Note: the PDK is modified. The flow below ran on IHP SG13G2 with a modified .lib file, in which the cells' delays, pin capacitances and power were randomly rescaled. The results are therefore not those of the original IHP SG13G2. The other PDK files (.lef, .gds, wire RC) are unchanged.

===== src/rtl/vending_pkg.sv =====
// Shared constants and FSM encoding for the vending machine owner/customer paths.
package vending_pkg;

    localparam logic [1:0] MODE_CUSTOMER  = 2'b00;
    localparam logic [1:0] MODE_CHARGE    = 2'b10;

    localparam logic [1:0] RESP_OK        = 2'b00;
    localparam logic [1:0] RESP_OVERFLOW  = 2'b01;
    localparam logic [1:0] RESP_SATURATED = 2'b10;
    localparam logic [1:0] RESP_BAD_SLOT  = 2'b11;

    typedef enum logic [1:0] {
        ST_IDLE = 2'd0,
        ST_CALC = 2'd1,
        ST_RESP = 2'd2
    } state_t;

endpackage


===== src/rtl/charge_calc.sv =====
// Classifies one owner charge against the slot capacity and produces the new slot value.
module charge_calc
    import vending_pkg::*;
#(
    parameter int W   = 4,
    parameter int CAP = 15
) (
    input  logic [W-1:0] cur,
    input  logic [W-1:0] amount,
    input  logic         partial,
    input  logic         slot_ok,
    output logic [W-1:0] new_val,
    output logic [1:0]   code,
    output logic [W-1:0] leftover
);

    localparam logic [W:0] CAP_X = (W+1)'(CAP);

    logic [W:0] sum;
    logic [W:0] excess;

    // One extra bit on the sum so an overflow is seen instead of wrapping.
    always_comb begin
        sum      = {1'b0, cur} + {1'b0, amount};
        excess   = sum - CAP_X;
        new_val  = cur;
        code     = RESP_OK;
        leftover = '0;
        if (!slot_ok) begin
            code = RESP_BAD_SLOT;
        end else if (sum <= CAP_X) begin
            new_val = sum[W-1:0];
        end else if (partial) begin
            code     = RESP_SATURATED;
            new_val  = CAP_X[W-1:0];
            leftover = excess[W-1:0];
        end else begin
            code = RESP_OVERFLOW;
        end
    end

endmodule


===== src/rtl/owner_restock.sv =====
// Owner charge / customer vend unit owning the per-slot supply array.
module owner_restock
    import vending_pkg::*;
#(
    parameter int SLOTS = 4,
    parameter int W     = 4,
    parameter int CAP   = 15,
    parameter int AW    = (SLOTS > 1) ? $clog2(SLOTS) : 1
) (
    input  logic               clk,
    input  logic               rst,
    input  logic [1:0]         mode,
    input  logic               req_valid,
    output logic               req_ready,
    input  logic [AW-1:0]      req_slot,
    input  logic [W-1:0]       req_amount,
    input  logic               req_partial,
    output logic               resp_valid,
    output logic [1:0]         resp_code,
    output logic [W-1:0]       resp_leftover,
    output logic               redLight,
    input  logic               vend_req,
    input  logic [AW-1:0]      vend_slot,
    output logic               vend_ok,
    output logic               vend_fail,
    output logic [SLOTS*W-1:0] supply_flat,
    output logic [SLOTS-1:0]   empty_mask
);

    localparam logic [AW:0] SLOTS_X = (AW+1)'(SLOTS);

    state_t state, state_next;
    logic   accept;

    logic [AW-1:0] lat_slot;
    logic [W-1:0]  lat_amount;
    logic          lat_partial;

    logic [W-1:0] supply [SLOTS];
    logic [W-1:0] cur_val, vend_cur;
    logic         slot_ok, vend_slot_ok;

    logic [W-1:0] c_new, c_left, r_new, r_left;
    logic [1:0]   c_code, r_code;
    logic         charge_we, vend_we, collision;

    always_ff @(posedge clk) begin
        if (rst) state <= ST_IDLE;
        else     state <= state_next;
    end

    always_comb begin
        state_next = state;
        req_ready  = 1'b0;
        accept     = 1'b0;
        case (state)
            ST_IDLE: begin
                req_ready = (mode == MODE_CHARGE) && !rst;
                if (req_valid && req_ready) begin
                    accept     = 1'b1;
                    state_next = ST_CALC;
                end
            end
            ST_CALC: state_next = ST_RESP;
            ST_RESP: state_next = ST_IDLE;
            default: state_next = ST_IDLE;
        endcase
    end

    always_comb begin
        cur_val  = '0;
        vend_cur = '0;
        for (int i = 0; i < SLOTS; i++) begin
            if (lat_slot == AW'(i))  cur_val  = supply[i];
            if (vend_slot == AW'(i)) vend_cur = supply[i];
        end
        slot_ok      = {1'b0, lat_slot} < SLOTS_X;
        vend_slot_ok = {1'b0, vend_slot} < SLOTS_X;
    end

    charge_calc #(.W(W), .CAP(CAP)) u_calc (
        .cur      (cur_val),
        .amount   (lat_amount),
        .partial  (lat_partial),
        .slot_ok  (slot_ok),
        .new_val  (c_new),
        .code     (c_code),
        .leftover (c_left)
    );

    // A vend that lands on the slot of an in-flight charge would make the
    // charge result stale, so such a vend is refused until the charge retires.
    always_comb begin
        collision = (state != ST_IDLE) && (vend_slot == lat_slot);
        vend_we   = vend_req && (mode == MODE_CUSTOMER) && vend_slot_ok &&
                    (vend_cur != '0) && !collision;
        charge_we = (state == ST_RESP) &&
                    ((r_code == RESP_OK) || (r_code == RESP_SATURATED));
    end

    always_ff @(posedge clk) begin
        if (rst) begin
            lat_slot      <= '0;
            lat_amount    <= '0;
            lat_partial   <= 1'b0;
            r_new         <= '0;
            r_code        <= RESP_OK;
            r_left        <= '0;
            resp_valid    <= 1'b0;
            resp_code     <= RESP_OK;
            resp_leftover <= '0;
            redLight      <= 1'b0;
            vend_ok       <= 1'b0;
            vend_fail     <= 1'b0;
            for (int i = 0; i < SLOTS; i++) supply[i] <= '0;
        end else begin
            resp_valid <= 1'b0;
            vend_ok    <= 1'b0;
            vend_fail  <= 1'b0;
            if (accept) begin
                lat_slot    <= req_slot;
                lat_amount  <= req_amount;
                lat_partial <= req_partial;
            end
            if (state == ST_CALC) begin
                r_new  <= c_new;
                r_code <= c_code;
                r_left <= c_left;
            end
            if (state == ST_RESP) begin
                resp_valid    <= 1'b1;
                resp_code     <= r_code;
                resp_leftover <= r_left;
                if (r_code == RESP_OK)
                    redLight <= 1'b0;
                else if (r_code != RESP_BAD_SLOT)
                    redLight <= 1'b1;
            end
            if (vend_req) begin
                vend_ok   <= vend_we;
                vend_fail <= !vend_we;
            end
            for (int i = 0; i < SLOTS; i++) begin
                if (charge_we && (lat_slot == AW'(i)))
                    supply[i] <= r_new;
                else if (vend_we && (vend_slot == AW'(i)))
                    supply[i] <= supply[i] - 1'b1;
            end
        end
    end

    always_comb begin
        supply_flat = '0;
        empty_mask  = '0;
        for (int i = 0; i < SLOTS; i++) begin
            supply_flat[i*W +: W] = supply[i];
            empty_mask[i]         = (supply[i] == '0);
        end
    end

endmodule


===== config.mk =====
export PLATFORM = ihp-sg13g2
export DESIGN_NAME = owner_restock
export DESIGN_NICKNAME = d
export VERILOG_FILES = /design/src/rtl/vending_pkg.sv /design/src/rtl/charge_calc.sv /design/src/rtl/owner_restock.sv
export SDC_FILE = /design/constraint.sdc
export NUM_CORES = 1
export LEC_CHECK = 0
export BUFFER_PORTS_ARGS = -buffer_cell sg13g2_buf_2
export CORE_UTILIZATION = 55
export DETAILED_ROUTE_END_ITERATION = 12
export GPL_TIMING_DRIVEN = 0
export LIB_FILES = /design/modified/sg13g2_stdcell_typ_1p20V_25C.lib
export PLACE_DENSITY = 0.87
export SLEW_MARGIN = 20
export SYNTH_ARGS = -nofsm -noshare
export SYNTH_HDL_FRONTEND = slang
export SYNTH_SLANG_ARGS = --single-unit

===== constraint.sdc =====
create_clock -name clk -period 1.97 [get_ports clk]
set_input_delay 0 -clock clk [delete_from_list [all_inputs] [get_ports clk]]
set_output_delay 0 -clock clk [all_outputs]
set_load 0.02 [all_outputs]

===== ihp-sg13g2_excerpts/config.mk =====
# From ihp-sg13g2/config.mk (excerpt)
# A value set with ?= is a default, which the design's own settings replace.
export DONT_USE_CELLS += \
sg13g2_lgcp_1 \
sg13g2_sighold \
sg13g2_slgcp_1 \
sg13g2_dfrbp_2
export CORE_MARGIN ?= 17.5
export PLACE_DENSITY ?= 0.65
export MIN_ROUTING_LAYER    ?= Metal2
export MAX_ROUTING_LAYER    ?= Metal5

===== ihp-sg13g2_excerpts/tech.lef =====
# From ihp-sg13g2/lef/sg13g2_tech.lef (excerpt)
LAYER Metal2
  TYPE ROUTING ;
  DIRECTION VERTICAL ;
  PITCH 0.48 ;
  WIDTH 0.20 ;
END Metal2
LAYER Metal3
  TYPE ROUTING ;
  DIRECTION HORIZONTAL ;
  PITCH 0.42 ;
  WIDTH 0.20 ;
END Metal3
LAYER Metal4
  TYPE ROUTING ;
  DIRECTION VERTICAL ;
  PITCH 0.48 ;
  WIDTH 0.20 ;
END Metal4
LAYER Metal5
  TYPE ROUTING ;
  DIRECTION HORIZONTAL ;
  PITCH 0.42 ;
  WIDTH 0.20 ;
END Metal5
# From ihp-sg13g2/lef/sg13g2_stdcell.lef (excerpt)
SITE CoreSite
  CLASS CORE ;
  SIZE 0.48 BY 3.78 ;
END CoreSite

===== ihp-sg13g2_excerpts/setRC.tcl =====
# From ihp-sg13g2/setRC.tcl (excerpt)
# Resistance in kohm and capacitance in pF, per um of wire. Final timing uses extracted values instead.
set_layer_rc -layer Metal2 -resistance 2.53519E-03 -capacitance 1.69121E-04
set_layer_rc -layer Metal3 -resistance 1.54329E-03 -capacitance 1.82832E-04
set_layer_rc -layer Metal4 -resistance 6.31424E-04 -capacitance 1.66454E-04
set_layer_rc -layer Metal5 -resistance 6.84051E-04 -capacitance 8.57431E-05
set_wire_rc -signal -resistance 2.07259E-03 -capacitance 1.73072E-04
set_wire_rc -clock -resistance 2.48603E-03 -capacitance 1.44812E-04

===== ihp-sg13g2_excerpts/modified/cells.lib =====
/* Modified .lib (not the original IHP SG13G2 values) */
/* Excerpt of the modified library that the flow read. It holds, for a selection of cell families,
   the type with the most instances after synthesis (run 1). It also covers part of the worst setup
   path after layout (run 1). Delay tables are given for some arcs of that path, cut to the rows and
   columns near its slews and loads. Of an arc's conditions, only those that set its delay on the
   path are kept. The other tables are samples, cut to their first index points. Everything else is
   left out. */
/* /design/modified/sg13g2_stdcell_typ_1p20V_25C.lib (modified) */
library (sg13g2_stdcell_typ_1p20V_25C) {
  delay_model : table_lookup;
  capacitive_load_unit (1,pf);
  leakage_power_unit : "1pW";
  time_unit : "1ns";
  voltage_unit : "1V";
  nom_voltage : 1.2;
  power_lut_template (POWER_7x7ds1) {
    variable_1 : input_transition_time;
    variable_2 : total_output_net_capacitance;
  }
  lu_table_template (TIMING_DELAY_7x7ds1) {
    variable_1 : input_net_transition;
    variable_2 : total_output_net_capacitance;
  }
  power_lut_template (passive_POWER_7x1ds1) {
    variable_1 : input_transition_time;
  }
  cell (sg13g2_a21o_1) {
    area : 12.7008;
    pin (X) {
      direction : "output";
      function : "((A1*A2)+B1)";
      max_capacitance : 0.3;
      timing () {
        related_pin : "A2";
        timing_sense : positive_unate;
        timing_type : combinational;
        when : "!B1";
        cell_fall (TIMING_DELAY_7x7ds1) {
          index_1 ("0.0186, 0.0966");
          index_2 ("0.001, 0.0234, 0.039");
          values ( \
            "0.12368, 0.202991, 0.247492", \
            "0.162119, 0.242239, 0.286664" \
          );
        }
      }
    }
    pin (A1) {
      direction : "input";
      capacitance : 0.00350568;
    }
    pin (A2) {
      direction : "input";
      capacitance : 0.00362147;
    }
    pin (B1) {
      direction : "input";
      capacitance : 0.0033948;
    }
  }
  cell (sg13g2_a21oi_1) {
    area : 9.072;
    cell_leakage_power : 58.3833;
    pin (Y) {
      direction : "output";
      function : "!((A1*A2)+B1)";
      max_capacitance : 0.3;
      internal_power () {
        related_pin : "B1";
        rise_power (POWER_7x7ds1) {
          index_1 ("0.0186, 0.0966, 0.174");
          index_2 ("0.001, 0.0234, 0.039");
          values ( \
            "0.00255754, 0.00306783, 0.00302076", \
            "0.00248975, 0.00278401, 0.00283879", \
            "0.00266538, 0.00269671, 0.00276457" \
          );
        }
      }
    }
    pin (A1) {
      direction : "input";
      capacitance : 0.00388796;
    }
    pin (A2) {
      direction : "input";
      capacitance : 0.00393384;
    }
    pin (B1) {
      direction : "input";
      capacitance : 0.00371299;
    }
  }
  cell (sg13g2_and2_1) {
    area : 9.072;
    cell_leakage_power : 114.216;
    pin (X) {
      direction : "output";
      function : "(A*B)";
      max_capacitance : 0.3;
    }
    pin (A) {
      direction : "input";
      capacitance : 0.00373756;
    }
    pin (B) {
      direction : "input";
      capacitance : 0.0037281;
    }
  }
  cell (sg13g2_and2_2) {
    area : 10.8864;
    pin (X) {
      direction : "output";
      function : "(A*B)";
      max_capacitance : 0.6;
      timing () {
        related_pin : "A";
        timing_sense : positive_unate;
        timing_type : combinational;
        cell_fall (TIMING_DELAY_7x7ds1) {
          index_1 ("0.0186, 0.0966");
          index_2 ("0.001, 0.0468");
          values ( \
            "0.0850586, 0.163231", \
            "0.131604, 0.211064" \
          );
        }
      }
    }
    pin (A) {
      direction : "input";
      capacitance : 0.0037318;
    }
    pin (B) {
      direction : "input";
      capacitance : 0.00375323;
    }
  }
  cell (sg13g2_buf_1) {
    area : 7.2576;
    cell_leakage_power : 79.4282;
    pin (X) {
      direction : "output";
      function : "A";
      max_capacitance : 0.3;
    }
    pin (A) {
      direction : "input";
      capacitance : 0.00258026;
    }
  }
  cell (sg13g2_buf_16) {
    area : 45.36;
    pin (X) {
      direction : "output";
      function : "A";
      max_capacitance : 4.8;
      timing () {
        related_pin : "A";
        timing_sense : positive_unate;
        timing_type : combinational;
        cell_rise (TIMING_DELAY_7x7ds1) {
          index_1 ("0.0186, 0.0966, 0.174");
          index_2 ("0.001, 0.3744");
          values ( \
            "0.0710814, 0.165026", \
            "0.118885, 0.214346", \
            "0.149893, 0.247914" \
          );
        }
      }
    }
    pin (A) {
      direction : "input";
      capacitance : 0.0194369;
    }
  }
  cell (sg13g2_dfrbpq_1) {
    area : 48.9888;
    cell_leakage_power : 265.468;
    pin (Q) {
      direction : "output";
      function : "IQ";
      max_capacitance : 0.3;
      timing () {
        related_pin : "CLK";
        timing_sense : non_unate;
        timing_type : rising_edge;
        cell_rise (TIMING_DELAY_7x7ds1) {
          index_1 ("0.0186, 0.0966, 0.174");
          index_2 ("0.001, 0.0234, 0.039");
          values ( \
            "0.12505, 0.177245, 0.211898", \
            "0.155106, 0.207762, 0.242507", \
            "0.175642, 0.2282, 0.262937" \
          );
        }
      }
    }
    pin (CLK) {
      direction : "input";
      capacitance : 0.00304665;
      internal_power () {
        rise_power (passive_POWER_7x1ds1) {
          index_1 ("0.0186, 0.0966, 0.174");
          values ( \
            "0.0124829, 0.0120464, 0.0120762" \
          );
        }
      }
    }
    pin (D) {
      direction : "input";
      capacitance : 0.00156158;
    }
    pin (RESET_B) {
      direction : "input";
      capacitance : 0.00559533;
    }
    ff (IQ,IQN) {
      clear : "RESET_B'";
      clocked_on : "CLK";
      next_state : "D";
    }
  }
  cell (sg13g2_inv_1) {
    area : 5.4432;
    cell_leakage_power : 53.5527;
    pin (Y) {
      direction : "output";
      function : "!(A)";
      max_capacitance : 0.3;
      timing () {
        related_pin : "A";
        timing_sense : negative_unate;
        timing_type : combinational;
        cell_rise (TIMING_DELAY_7x7ds1) {
          index_1 ("0.0186, 0.0966");
          index_2 ("0.001, 0.0234, 0.039");
          values ( \
            "0.0207703, 0.0857459, 0.129418", \
            "0.0402317, 0.128653, 0.174065" \
          );
        }
      }
    }
    pin (A) {
      direction : "input";
      capacitance : 0.00312552;
    }
  }
  cell (sg13g2_mux4_1) {
    area : 38.1024;
    cell_leakage_power : 185.99;
    pin (X) {
      direction : "output";
      function : "(A0*(!S0*!S1))+(A1*(S0*!S1))+(A2*(!S0*S1))+(A3*(S0*S1))";
      max_capacitance : 0.3;
      timing () {
        related_pin : "S1";
        timing_sense : negative_unate;
        timing_type : combinational;
        when : "(A0 * !A2 * !S0)";
        cell_fall (TIMING_DELAY_7x7ds1) {
          index_1 ("0.174, 0.3294");
          index_2 ("0.001, 0.0234, 0.039");
          values ( \
            "0.142222, 0.210458, 0.244547", \
            "0.168339, 0.2364, 0.270296" \
          );
        }
      }
    }
    pin (A0) {
      direction : "input";
      capacitance : 0.00300499;
    }
    pin (A1) {
      direction : "input";
      capacitance : 0.00298052;
    }
    pin (A2) {
      direction : "input";
      capacitance : 0.00300353;
    }
    pin (A3) {
      direction : "input";
      capacitance : 0.00307023;
    }
    pin (S0) {
      direction : "input";
      capacitance : 0.00890868;
    }
    pin (S1) {
      direction : "input";
      capacitance : 0.00541949;
    }
  }
  cell (sg13g2_nand2_1) {
    area : 7.2576;
    cell_leakage_power : 44.6851;
    pin (Y) {
      direction : "output";
      function : "!(A*B)";
      max_capacitance : 0.3;
      timing () {
        related_pin : "A";
        timing_sense : negative_unate;
        timing_type : combinational;
        cell_rise (TIMING_DELAY_7x7ds1) {
          index_1 ("0.0186, 0.0966");
          index_2 ("0.001, 0.0234, 0.039");
          values ( \
            "0.0233995, 0.0894661, 0.133999", \
            "0.0450168, 0.133398, 0.17952" \
          );
        }
      }
      internal_power () {
        related_pin : "B";
        rise_power (POWER_7x7ds1) {
          index_1 ("0.0186, 0.0966");
          index_2 ("0.001, 0.0234");
          values ( \
            "0.0022826, 0.00245524", \
            "0.00210409, 0.00229595" \
          );
        }
      }
    }
    pin (A) {
      direction : "input";
      capacitance : 0.00412688;
    }
    pin (B) {
      direction : "input";
      capacitance : 0.00425871;
    }
  }
  cell (sg13g2_nor2_1) {
    area : 7.2576;
    cell_leakage_power : 44.7787;
    pin (Y) {
      direction : "output";
      function : "!(A+B)";
      max_capacitance : 0.3;
    }
    pin (A) {
      direction : "input";
      capacitance : 0.0040441;
    }
    pin (B) {
      direction : "input";
      capacitance : 0.00388235;
    }
  }
  cell (sg13g2_nor3_1) {
    area : 9.072;
    pin (Y) {
      direction : "output";
      function : "!(A+B+C)";
      max_capacitance : 0.3;
      timing () {
        related_pin : "B";
        timing_sense : negative_unate;
        timing_type : combinational;
        cell_fall (TIMING_DELAY_7x7ds1) {
          index_1 ("0.0966, 0.174, 0.3294");
          index_2 ("0.001, 0.0234");
          values ( \
            "0.0483114, 0.107371", \
            "0.0621058, 0.138073", \
            "0.0804532, 0.184317" \
          );
        }
      }
    }
    pin (A) {
      direction : "input";
      capacitance : 0.0040046;
    }
    pin (B) {
      direction : "input";
      capacitance : 0.00401961;
    }
    pin (C) {
      direction : "input";
      capacitance : 0.00385535;
    }
  }
  cell (sg13g2_o21ai_1) {
    area : 9.072;
    cell_leakage_power : 51.9224;
    pin (Y) {
      direction : "output";
      function : "!((A1+A2)*B1)";
      max_capacitance : 0.3;
      timing () {
        related_pin : "A1";
        timing_sense : negative_unate;
        timing_type : combinational;
        cell_rise (TIMING_DELAY_7x7ds1) {
          index_1 ("0.0186, 0.0966");
          index_2 ("0.001, 0.0234, 0.039");
          values ( \
            "0.0695152, 0.232572, 0.344223", \
            "0.0991622, 0.266273, 0.378219" \
          );
        }
      }
    }
    pin (A1) {
      direction : "input";
      capacitance : 0.00407958;
    }
    pin (A2) {
      direction : "input";
      capacitance : 0.00404213;
    }
    pin (B1) {
      direction : "input";
      capacitance : 0.00388365;
    }
  }
  cell (sg13g2_or2_1) {
    area : 9.072;
    cell_leakage_power : 51.7028;
    pin (X) {
      direction : "output";
      function : "(A+B)";
      max_capacitance : 0.3;
      timing () {
        related_pin : "A";
        timing_sense : positive_unate;
        timing_type : combinational;
        cell_rise (TIMING_DELAY_7x7ds1) {
          index_1 ("0.0186, 0.0966, 0.174");
          index_2 ("0.001, 0.0234, 0.039");
          values ( \
            "0.0529847, 0.115001, 0.155828", \
            "0.0879186, 0.150426, 0.191303", \
            "0.110447, 0.173772, 0.21461" \
          );
        }
      }
    }
    pin (A) {
      direction : "input";
      capacitance : 0.00365375;
    }
    pin (B) {
      direction : "input";
      capacitance : 0.00339974;
    }
  }
  cell (sg13g2_tiehi) {
    area : 7.2576;
    cell_leakage_power : 26.7104;
    pin (L_HI) {
      direction : "output";
      function : "1";
    }
  }
  cell (sg13g2_xnor2_1) {
    area : 14.5152;
    cell_leakage_power : 132.442;
    pin (Y) {
      direction : "output";
      function : "!(A^B)";
      max_capacitance : 0.3;
      timing () {
        related_pin : "A";
        timing_sense : non_unate;
        timing_type : combinational;
        cell_rise (TIMING_DELAY_7x7ds1) {
          index_1 ("0.0186, 0.0966");
          index_2 ("0.001, 0.0234");
          values ( \
            "0.0587478, 0.201328", \
            "0.0884928, 0.23607" \
          );
        }
      }
    }
    pin (A) {
      direction : "input";
      capacitance : 0.00792672;
    }
    pin (B) {
      direction : "input";
      capacitance : 0.00717452;
    }
  }
}

(results with the modified .lib)
Use of the excerpt's cells after synthesis (run 1).
Cells by type: dfrbpq_1 (count 45, area of all instances 2204.5 um^2); nand2_1 (count 42, area of all instances 304.8 um^2); a21oi_1 (count 28, area of all instances 254.0 um^2); o21ai_1 (count 24, area of all instances 217.7 um^2); nor2_1 (count 20, area of all instances 145.2 um^2); inv_1 (count 19, area of all instances 103.4 um^2); nor3_1 (count 14, area of all instances 127.0 um^2); xnor2_1 (count 7, area of all instances 101.6 um^2); mux4_1 (count 5, area of all instances 190.5 um^2); or2_1 (count 5, area of all instances 45.4 um^2); buf_1 (count 5, area of all instances 36.3 um^2); and2_1 (count 3, area of all instances 27.2 um^2); a21o_1 (count 2, area of all instances 25.4 um^2); buf_16 (count 1, area of all instances 45.4 um^2); and2_2 (count 1, area of all instances 10.9 um^2); tiehi (count 1, area of all instances 7.3 um^2); types not in the excerpt (17) (count 69, area of all instances 821.4 um^2); all cells (count 291, area of all instances 4667.9 um^2).

Cell delays on the worst setup path of the routed design (run 1). Extracted parasitics: loads include the wires, and delays are computed at the effective capacitance, not at the whole load.

Kind: register to register. Clock arrival at the launching flip-flop: 0.3147 ns.

Arcs: dfrbpq_1 (pins CLK -> Q, edge in and out rise -> rise, input wire delay 0.0000 ns, slew at the input 0.0574 ns, load capacitance 0.0340 pF, arc delay 0.2159 ns); buf_16 (pins A -> X, edge in and out rise -> rise, input wire delay 0.0002 ns, slew at the input 0.1146 ns, load capacitance 0.0202 pF, arc delay 0.1310 ns); buf_2 (pins A -> X, edge in and out rise -> rise, input wire delay 0.0002 ns, slew at the input 0.0300 ns, load capacitance 0.0649 pF, arc delay 0.1991 ns); mux4_1 (pins S1 -> X, edge in and out rise -> fall, input wire delay 0.0008 ns, slew at the input 0.1756 ns, load capacitance 0.0289 pF, arc delay 0.2226 ns); a221oi_1 (pins C1 -> Y, edge in and out fall -> rise, input wire delay 0.0004 ns, slew at the input 0.0993 ns, load capacitance 0.0146 pF, arc delay 0.2385 ns); nor3_1 (pins B -> Y, edge in and out rise -> fall, input wire delay 0.0003 ns, slew at the input 0.2956 ns, load capacitance 0.0047 pF, arc delay 0.0927 ns); a21o_1 (pins A2 -> X, edge in and out fall -> fall, input wire delay 0.0000 ns, slew at the input 0.0644 ns, load capacitance 0.0063 pF, arc delay 0.1650 ns); buf_4 (pins A -> X, edge in and out fall -> fall, input wire delay 0.0001 ns, slew at the input 0.0444 ns, load capacitance 0.0332 pF, arc delay 0.1234 ns); and2_2 (pins A -> X, edge in and out fall -> fall, input wire delay 0.0002 ns, slew at the input 0.0499 ns, load capacitance 0.0156 pF, arc delay 0.1287 ns); a221oi_1 (pins A2 -> Y, edge in and out fall -> rise, input wire delay 0.0002 ns, slew at the input 0.0472 ns, load capacitance 0.0053 pF, arc delay 0.2072 ns).

Data arrival time: 2.0413 ns. Required time: 2.1638 ns. Path slack: 0.1225 ns.

(results with the modified .lib)
==> results of run 1 <==
[sequential cells by signal, summed over array words and instances, names as in the netlist]
| signal | count |
|---|---|
| supply | 16 |
| r_new | 4 |
| lat_amount | 4 |
| lat_slot | 2 |
| redLight | 1 |
| resp_leftover | 4 |
| state | 2 |
| r_code | 2 |
| r_left | 4 |
| vend_fail | 1 |
| vend_ok | 1 |
| resp_valid | 1 |
| resp_code | 2 |
| lat_partial | 1 |
[through the flow]
| step | cells | hold WS, ps | TNS [ps] | worst slack [ps] |
|---|---|---|---|---|
| 2_1_floorplan | 335 | 61.60 | 0 | 455.6 |
| 3_3_place_gp | 380 | 197.8 | 0 | 306.1 |
| 3_5_place_dp | 390 | 197.0 | -177.7 | -73.25 |
| 4_1_cts | 411 | 71.38 | 0 | 12.78 |
| 5_1_grt | 414 | 85.65 | 0 | 10.05 |
| 6_report | 414 | 96.19 | 0 | 122.5 |
[tightest hold or removal path: cells and delay by family]
family / cells / cell delay [ps]
AND/OR/NAND/NOR: 3 / 200
AO/OA/AOI/OAI: 1 / 60
buffers and inverters: 1 / 120
[path summary, 6_finish.rpt]
path	startpoint	endpoint	slack [ps]	cells after the start
min	vend_slot[1]	supply[2][2]	100	5
max	lat_slot[1]	r_new[0]	120	9
max reg2reg	lat_slot[1]	r_new[0]	120	9
min reg2reg	r_left[3]	r_left[3]	280	2
[layout make-up]
cell class	count	area, um2	share of cell area
tie cells	45	326.6	0.05651
inverters	19	103.4	0.01790
multi-input cells	214	2195	0.3799
flip-flops and latches	45	2205	0.3815
plain buffers	12	157.9	0.02732
clock buffers	9	130.6	0.02261
repair buffers	67	644.1	0.1115
clock inverters	3	16.33	0.002826
[cell families after synthesis]
family	Yosys count
AOI/OAI and AO/OA	77
xor gates and xnor gates	9
buffers and inverters	31
DFF	45
muxes	9
other	1
and+or+nand+nor	119
[power by group through the flow]
stage / clock network, mW / logic, mW / registers, mW
6_report: 0.446 / 0.103 / 1.40
2_1_floorplan: 0 / 0.0561 / 1.43
3_3_place_gp: 0 / 0.0827 / 1.43
3_5_place_dp: 0 / 0.0874 / 1.43
5_1_grt: 0.496 / 0.112 / 1.40
4_1_cts: 0.459 / 0.100 / 1.40
[per-layer routing]
metal / up-vias / wire length (um)
Metal5: - / 21
Metal3: 74 / 3938
Metal4: 3 / 391
Metal1: 1276 / -
Metal2: 1072 / 5065
[cells in the final DEF, fill, tap and decap left out, types with 3 or more instances in the layout]
cell type      netlist  final
nor4_1               8      8
a21oi_1             28     28
buf_4                4     13
buf_1                5     17
buf_2                2     49
and2_1               3      3
dlygate4sd3_1        0      8
or2_1                5      5
tiehi                1     45
nand2b_1             8      8
xnor2_1              7      7
nand4_1              4      4
mux4_1               5      5
nand2_1             42     42
a221oi_1             9      9
o21ai_1             24     24
nor2_1              20     20
dfrbpq_1            45     45
nor3_1              14     14
nor2b_1              7      7
inv_1               19     22
a22oi_1             14     14
[timing repair]
action	CTS	global route
setup buffers	1	3
resized for setup	0	2
endpoints found under the hold margin	8	0
hold buffers	8	0
setup endpoints to repair	3	14
==> reports/qor.txt, run 1 <==
Outcome - complete, no violations
Site Rows - 24
NetSw - 275.1 uW
Logic pwr share - 0.053
Initial core utilization - 0.5613
Syn Area/Cell - 16.04 um2
Slew Limit Fails - 0
Sequential power share - 0.719
Later-pin clock latency in the skew report - 320 ps
Metal2 usage - 0.2150
CTS tree - done
Cell Chain, Critical Path - buf_16 > buf_2 > mux4_1 > a221oi_1 > nor3_1 > a21o_1 > buf_4 > and2_2 > a221oi_1
Worst Path Arrival - 2040 ps
Die Area - 16,160 um2
Clock root buffer - buf_4
Compound-cell area share of the yosys netlist - 0.1670
Core ar. - 8317 um2
Crit end category - flip-flop
Endpoints failing setup - 0
Commonest cells in the netlist - dfrbpq_1, nand2_1, a21oi_1, o21ai_1, nor2_1
Critical path required time - 2160 ps
P_int - 1.679 mW
Hold WC Path Type - primary input to flip-flop
Post-synth top area share - 0.4723
Critical Path Fanout Max - 8
Max-fanout violation count - 0
Mapped cell area - 4668 um2
Main flop type after synthesis - dfrbpq_1
Global route total overflow - 0
Simple logic cell fraction of the synthesized area - 0.2181
Drt drc - 0
Post-synthesis xor/xnor area fraction - 0.02799
Initial DRC Count - 195
Largest area contributor in the netlist - dfrbpq_1
Clock network power share - 0.228
Gp weighted congestion - 0.4858
Final core utilization - 0.6948
Synth-to-Final Area Change - 23.79%
Largest family of logic cells by synthesized area - simple AND/OR/NAND/NOR gates
Number of global-route vias before repair - 2,372
First-pass GRT wire length - 14,980 um
Post-synth cell types - 33
Slowest stage delay, CP - 240 ps
Clock sinks - 45
GR peak layer - Metal2
Metal3 usage - 0.1256
Startpoint types - flip-flop
Clock slew at reported path FFs - 60 ps
Most used cell, CP - a221oi_1
Mapped Cells - 291
Leakage - 93.73 nW
Clock Tree Buf Depth - 2
Initial antenna violation count - 0
Total track usage - 0.08267
Metal4 usage - 0.001188
CP Class - flip-flop to flip-flop
H-tree depth - 3
Ys Warns - 1
Vias - 2,425
Fill cells - 422
Final Critical Period - 1848 ps
Max_slew headroom - 0.8194
IO Pins - 46
Num CTS Buffers - 9
Final Cell Area - 5779 um2
1st-pass router iterations - 4
Final Hold Viols - 0
Crit-path slowest cell - a221oi_1
Final wirelength - 9417 um
Die height - 127.1 um
Sw frac - 0.1408
Diode count - 0
Final ANT Viol Nets - 0
Most frequent cell after synthesis - dfrbpq_1
Max-cap violation count - 0
Mux share of post-synthesis cell area - 0.05714
Peak supply drop - 4.204 mV
IO buf count - 45
Fmax - 0.5413 GHz
Final #Nets - 428
Pin count of the biggest net entering global routing - 9
TAP cells - 0
Worst path top cell family by delay - compound AO/OA/AOI/OAI gates
DP Area - 5469 um2
Hpwl dp - 7379 um
RSZ-0062 raised after global routing - false
Yosys reg bits - 45
Buf+Inv Stages, Crit Path - 3
Routed vias/inst - 5.857
Die outline width - 127.1 um
Power per Cell Area - 338.1 nW/um2
Power, Total - 1.954 mW
Top cells by area in the synthesized netlist - dfrbpq_1, nand2_1, a21oi_1
Tcrit/Tclk final - 0.9378
Drt wl/cell - 22.75 um
Layout cell share with drive strength beyond 1 - 0.1618
Worst slew pin tran - 452.8 ps
Seq/Total Area, Yosys - 0.4723
Setup Skew - 8.265 ps
Note: power is estimated with default switching activity, not from simulation.
==> run 2, diff against run 1 <==
--- a/config.mk
+++ b/config.mk
@@ -5,12 +5,12 @@
 export SDC_FILE = /design/constraint.sdc
 export NUM_CORES = 1
 export LEC_CHECK = 0
-export BUFFER_PORTS_ARGS = -buffer_cell sg13g2_buf_2
 export CORE_UTILIZATION = 55
 export DETAILED_ROUTE_END_ITERATION = 12
+export DONT_BUFFER_PORTS = 1
 export GPL_TIMING_DRIVEN = 0
 export LIB_FILES = /design/modified/sg13g2_stdcell_typ_1p20V_25C.lib
-export PLACE_DENSITY = 0.87
+export PLACE_DENSITY = 0.81
 export SLEW_MARGIN = 20
 export SYNTH_ARGS = -nofsm -noshare
 export SYNTH_HDL_FRONTEND = slang
(results with the modified .lib)
==> reports/qor.txt, run 2 (synthesis gave the netlist of run 1 again) <==
Outcome - complete, no violations
Worst Path Arrival - 2040 ps
Layout cell share with drive strength beyond 1 - 0.06684
Number of global-route vias before repair - 2,287
Peak supply drop - 2.700 mV
Die height - 127.1 um
Clock slew at reported path FFs - 70 ps
Fmax - 0.5420 GHz
Worst slew pin tran - 612.9 ps
Initial DRC Count - 194
Diode count - 0
Vias - 2,302
Endpoints failing setup - 0
Final Critical Period - 1845 ps
Pin count of the biggest net entering global routing - 10
Final Hold Viols - 0
1st-pass router iterations - 4
Core ar. - 8317 um2
Initial core utilization - 0.5613
Die Area - 16,160 um2
Power, Total - 1.953 mW
Max_slew headroom - 0.7556
Hold WC Path Type - primary input to flip-flop
Crit end category - flip-flop
Hpwl dp - 7237 um
Leakage - 99.51 nW
Gp weighted congestion - 0.4823
CTS tree - done
Critical path required time - 2160 ps
Setup Skew - 8.809 ps
Global route total overflow - 0
DP Area - 5046 um2
Later-pin clock latency in the skew report - 310 ps
Die outline width - 127.1 um
Inst Count DP - 343
CP Class - flip-flop to flip-flop
Clock root buffer - buf_4
Initial antenna violation count - 0
Final ANT Viol Nets - 0
Startpoint types - flip-flop
Max reg flops - 16
Metal2 WL - 4908 um
Most frequent cells in the layout - dfrbpq_1, tiehi, nand2_1
IO buf count - 0
Top reg by flops - supply
Synth-to-Final Area Change - 17.33%
WL Metal3 - 4104 um
Post-Layout Cell Count - 374
Hold slack - 38.48 ps
Top sig layer - Metal5
Tcrit/Tclk final - 0.9366
Drt wl/cell - 25.50 um
H-tree depth - 3
Clock Tree Buf Depth - 2
Final Cell Area - 5478 um2
IO Pins - 46
TAP cells - 0
Max-fanout violation count - 0
Drt drc - 0
Slew Limit Fails - 0
Power per Cell Area - 356.6 nW/um2
Critical Path Fanout Max - 8
Routed vias/inst - 6.155
Final #Nets - 388
Routed wl Metal4 - 500 um
Total track usage - 0.08261
First-pass GRT wire length - 14,670 um
Clock sinks - 45
Num CTS Buffers - 9
Max-cap violation count - 0
Final wirelength - 9536 um
RSZ-0062 raised after global routing - false
Site Rows - 24
## run 2: cell types whose count changed in the layout (fill, tap and decap cells not counted), sizes merged
cell         previous run  this run
buf                    80        34
dlygate4sd3             8        14
## run 2: per-layer routing
metal   global-route usage  up-vias
Metal5                   0        -
Metal4                   0        2
Metal3              0.1256       87
Metal2              0.2159     1022
Metal1                   -     1191
## run 2: worst paths after layout
check                     endpoint  cells after the start   startpoint  slack, ps
setup / recovery          r_new[0]                      9  lat_slot[1]        120
hold / removal             vend_ok                      4      mode[1]         40
setup reg to reg          r_new[0]                      9  lat_slot[1]        120
hold reg to reg   resp_leftover[0]                      2    r_left[0]        290
## run 2: cell type report
type	instances	area, um2
Clock inverter	3	16.33
Timing Repair Buffer	27	328.4
Tie cell	45	326.6
Sequential cell	45	2205
Clock buffer	9	130.6
Buffer	12	157.9
Fill cell	426	2840
Multi-Input combinational cell	214	2210
Inverter	19	103.4
## run 2: critical path, stage by stage (launching register included)
cell and delay (ps):
dfrbpq_1 220, buf_16 130, buf_2 190, mux4_1 240, a221oi_1 230, nor3_1 90, a21o_1 160, buf_4 130
and2_2 130, a221oi_1 210
## run 2: report_power, final
group          internal, mW  switching [mW]
Clock                 0.233           0.219
Combinational        0.0466          0.0495
Sequential             1.40         0.00870
Total                  1.68           0.277
## run 2: metrics by stage
stage,setup WS [ps],TNS [ps],util
4_1_cts,24.94,0,0.6521
2_1_floorplan,455.6,0,-
6_report,124.9,0,0.6586
5_1_grt,36.01,0,0.6586
3_5_place_dp,-61.93,-145.4,0.6067
3_3_place_gp,117.7,0,0.5997
## run 2: what timing repair did
action | in CTS | in global routing
gates cloned | 0 | 0
pin swaps | 0 | 2
setup buffers | 1 | 4
hold buffers | 13 | 1
endpoints found under the setup margin | 7 | 23
endpoints found under the hold margin | 20 | 7
resized for setup | 1 | 4
==> run 3, diff against run 2 <==
==> constraint.sdc (replaced) <==
create_clock -name clk -period 2.2 [get_ports clk]
set_input_delay 0.22 -clock clk [delete_from_list [all_inputs] [get_ports clk]]
set_output_delay 0.22 -clock clk [all_outputs]
set_load 0.02 [all_outputs]
(results with the modified .lib)
==> reports/qor.txt, run 3 (synthesis gave the netlist of run 1 again) <==
Die height - 127.1 um
Fin worst setup slack - 131.2 ps
Logic pwr share - 0.040
Fill cells - 448
Top reg by flops - supply
H-tree depth - 3
Gp weighted congestion - 0.4823
Peak supply drop - 2.416 mV
Worst slew pin tran - 603.9 ps
Register area - 2205 um2
CTS tree - done
Crit-path slowest cell - a221oi_1
Crit end category - flip-flop
Clock root buffer - buf_4
Number of global-route vias before repair - 2,239
Final wirelength - 9241 um
Total track usage - 0.08164
Sw frac - 0.1409
Final ANT Viol Nets - 0
Core ar. - 8317 um2
Outcome - complete, no violations
Max-fanout violation count - 0
Hold WC Path Type - primary input to flip-flop
Final Hold Viols - 0
Leakage - 101.8 nW
First-pass GRT wire length - 14,390 um
Diode count - 0
Max reg flops - 16
Clock sinks - 45
DP Worst Slack - 168.1 ps
Die Area - 16,160 um2
Clock network power share - 0.233
Layout cell share with drive strength beyond 1 - 0.05571
Critical Path Fanout Max - 8
Fmax - 0.4834 GHz
NetSw - 243.9 uW
Later-pin clock latency in the skew report - 320 ps
Clock slew at reported path FFs - 70 ps
Hpwl dp - 7237 um
Post-CTS Setup Inserts - 0
Top sig layer - Metal5
Routed vias/inst - 6.203
WL Metal3 - 4140 um
Tcrit/Tclk final - 0.9404
Startpoint types - flip-flop
Initial DRC Count - 183
Drt drc - 0
Setup_tns - 0 ps
Max-cap violation count - 0
Site Rows - 24
1st-pass router iterations - 4
IO buf count - 0
Most frequent cells in the layout - dfrbpq_1, tiehi, nand2_1
Critical path required time - 2390 ps
Post-CTS resize count - 0
RSZ-0062 raised after global routing - false
Pin count of the biggest net entering global routing - 10
Power per Cell Area - 329.3 nW/um2
IO Pins - 46
P_int - 1.488 mW
Final Critical Period - 2069 ps
Worst Path Arrival - 2260 ps
Initial antenna violation count - 0
Slowest stage delay, CP - 320 ps
Vias - 2,227
Routed wl Metal4 - 259 um
Most used cell, CP - a221oi_1
Max_slew headroom - 0.7592
Global route total overflow - 0
Multi-input gate area - 2195 um2
Final #Nets - 373
Sequential power share - 0.727
Initial core utilization - 0.5613
Slew Limit Fails - 0
Endpoints failing setup - 0
Metal2 WL - 4818 um
CP Class - flip-flop to flip-flop
Clock Tree Buf Depth - 2
TAP cells - 0
Cell Chain, Critical Path - buf_16 > buf_1 > mux4_1 > a221oi_1 > nor3_1 > a21o_1 > buf_4 > and2_2 > a221oi_1
Drt wl/cell - 25.74 um
Synth-to-Final Area Change - 12.63%
Setup Skew - 9.049 ps
Num CTS Buffers - 9
Die outline width - 127.1 um
-- run 3: changes by cell type in the layout (fill, tap and decap cells not counted), sizes merged --
cell | before | now
dlygate4sd3 | 14 | 4
buf | 34 | 29
-- run 3: worst paths after layout --
check,from,endpoint,slack (ps),cells after the start
worst min register to register,r_left[0],resp_leftover[0],290,2
worst max register to register,lat_slot[1],r_new[0],130,9
worst max-delay path,lat_slot[1],r_new[0],130,9
worst min-delay path,req_slot[0],lat_slot[0],20,2
-- run 3: routing by layer --
metal / up-vias / track usage
Metal1: 1162 / -
Metal2: 1006 / 0.2102
Metal3: 57 / 0.1265
Metal4: 2 / 0
Metal5: - / 0
-- run 3: worst max-delay path, delay by kind of cell (launching register included) --
kind | cells | cell delay (ps)
DFF | 1 | 220
muxes | 1 | 270
buffers and inverters | 3 | 530
and+or+nand+nor | 2 | 230
AOI/OAI and AO/OA | 3 | 690
-- run 3: per-stage QoR --
step | utilization | instance area, um2 | power [mW] | instances | hold WS (ps)
after floorplan | - | 4988 | 1.329 | 335 | 245.2
after global placement | 0.5997 | 4988 | 1.338 | 335 | 267.4
after detailed placement | 0.6067 | 5046 | 1.342 | 343 | 282.1
after CTS | 0.6263 | 5209 | 1.739 | 356 | 4.055
after global routing | 0.6322 | 5258 | 1.783 | 359 | 2.196
final | 0.6322 | 5258 | 1.732 | 359 | 22.06
-- run 3: area by class of cell --
class	count	share of cell area
Clock inverter	3	0.003106
Buffer	12	0.03002
Inverter	19	0.01967
Tie cell	45	0.06211
Multi-Input combinational cell	214	0.4175
Timing Repair Buffer	12	0.02346
Sequential cell	45	0.4193
Clock buffer	9	0.02484
-- run 3: power groups by stage --
stage               logic, mW  clock network, mW  registers, mW
finish                 0.0692              0.404           1.26
global route           0.0761              0.451           1.26
CTS                    0.0627              0.419           1.26
detailed placement     0.0609                  0           1.28
global placement       0.0571                  0           1.28
floorplan              0.0503                  0           1.28
-- run 3: repair_timing --
action | 4_1_cts | 5_1_grt
endpoints found under the hold margin | 1 | 3
endpoints found under the setup margin | 0 | 0
hold buffers | 1 | 3
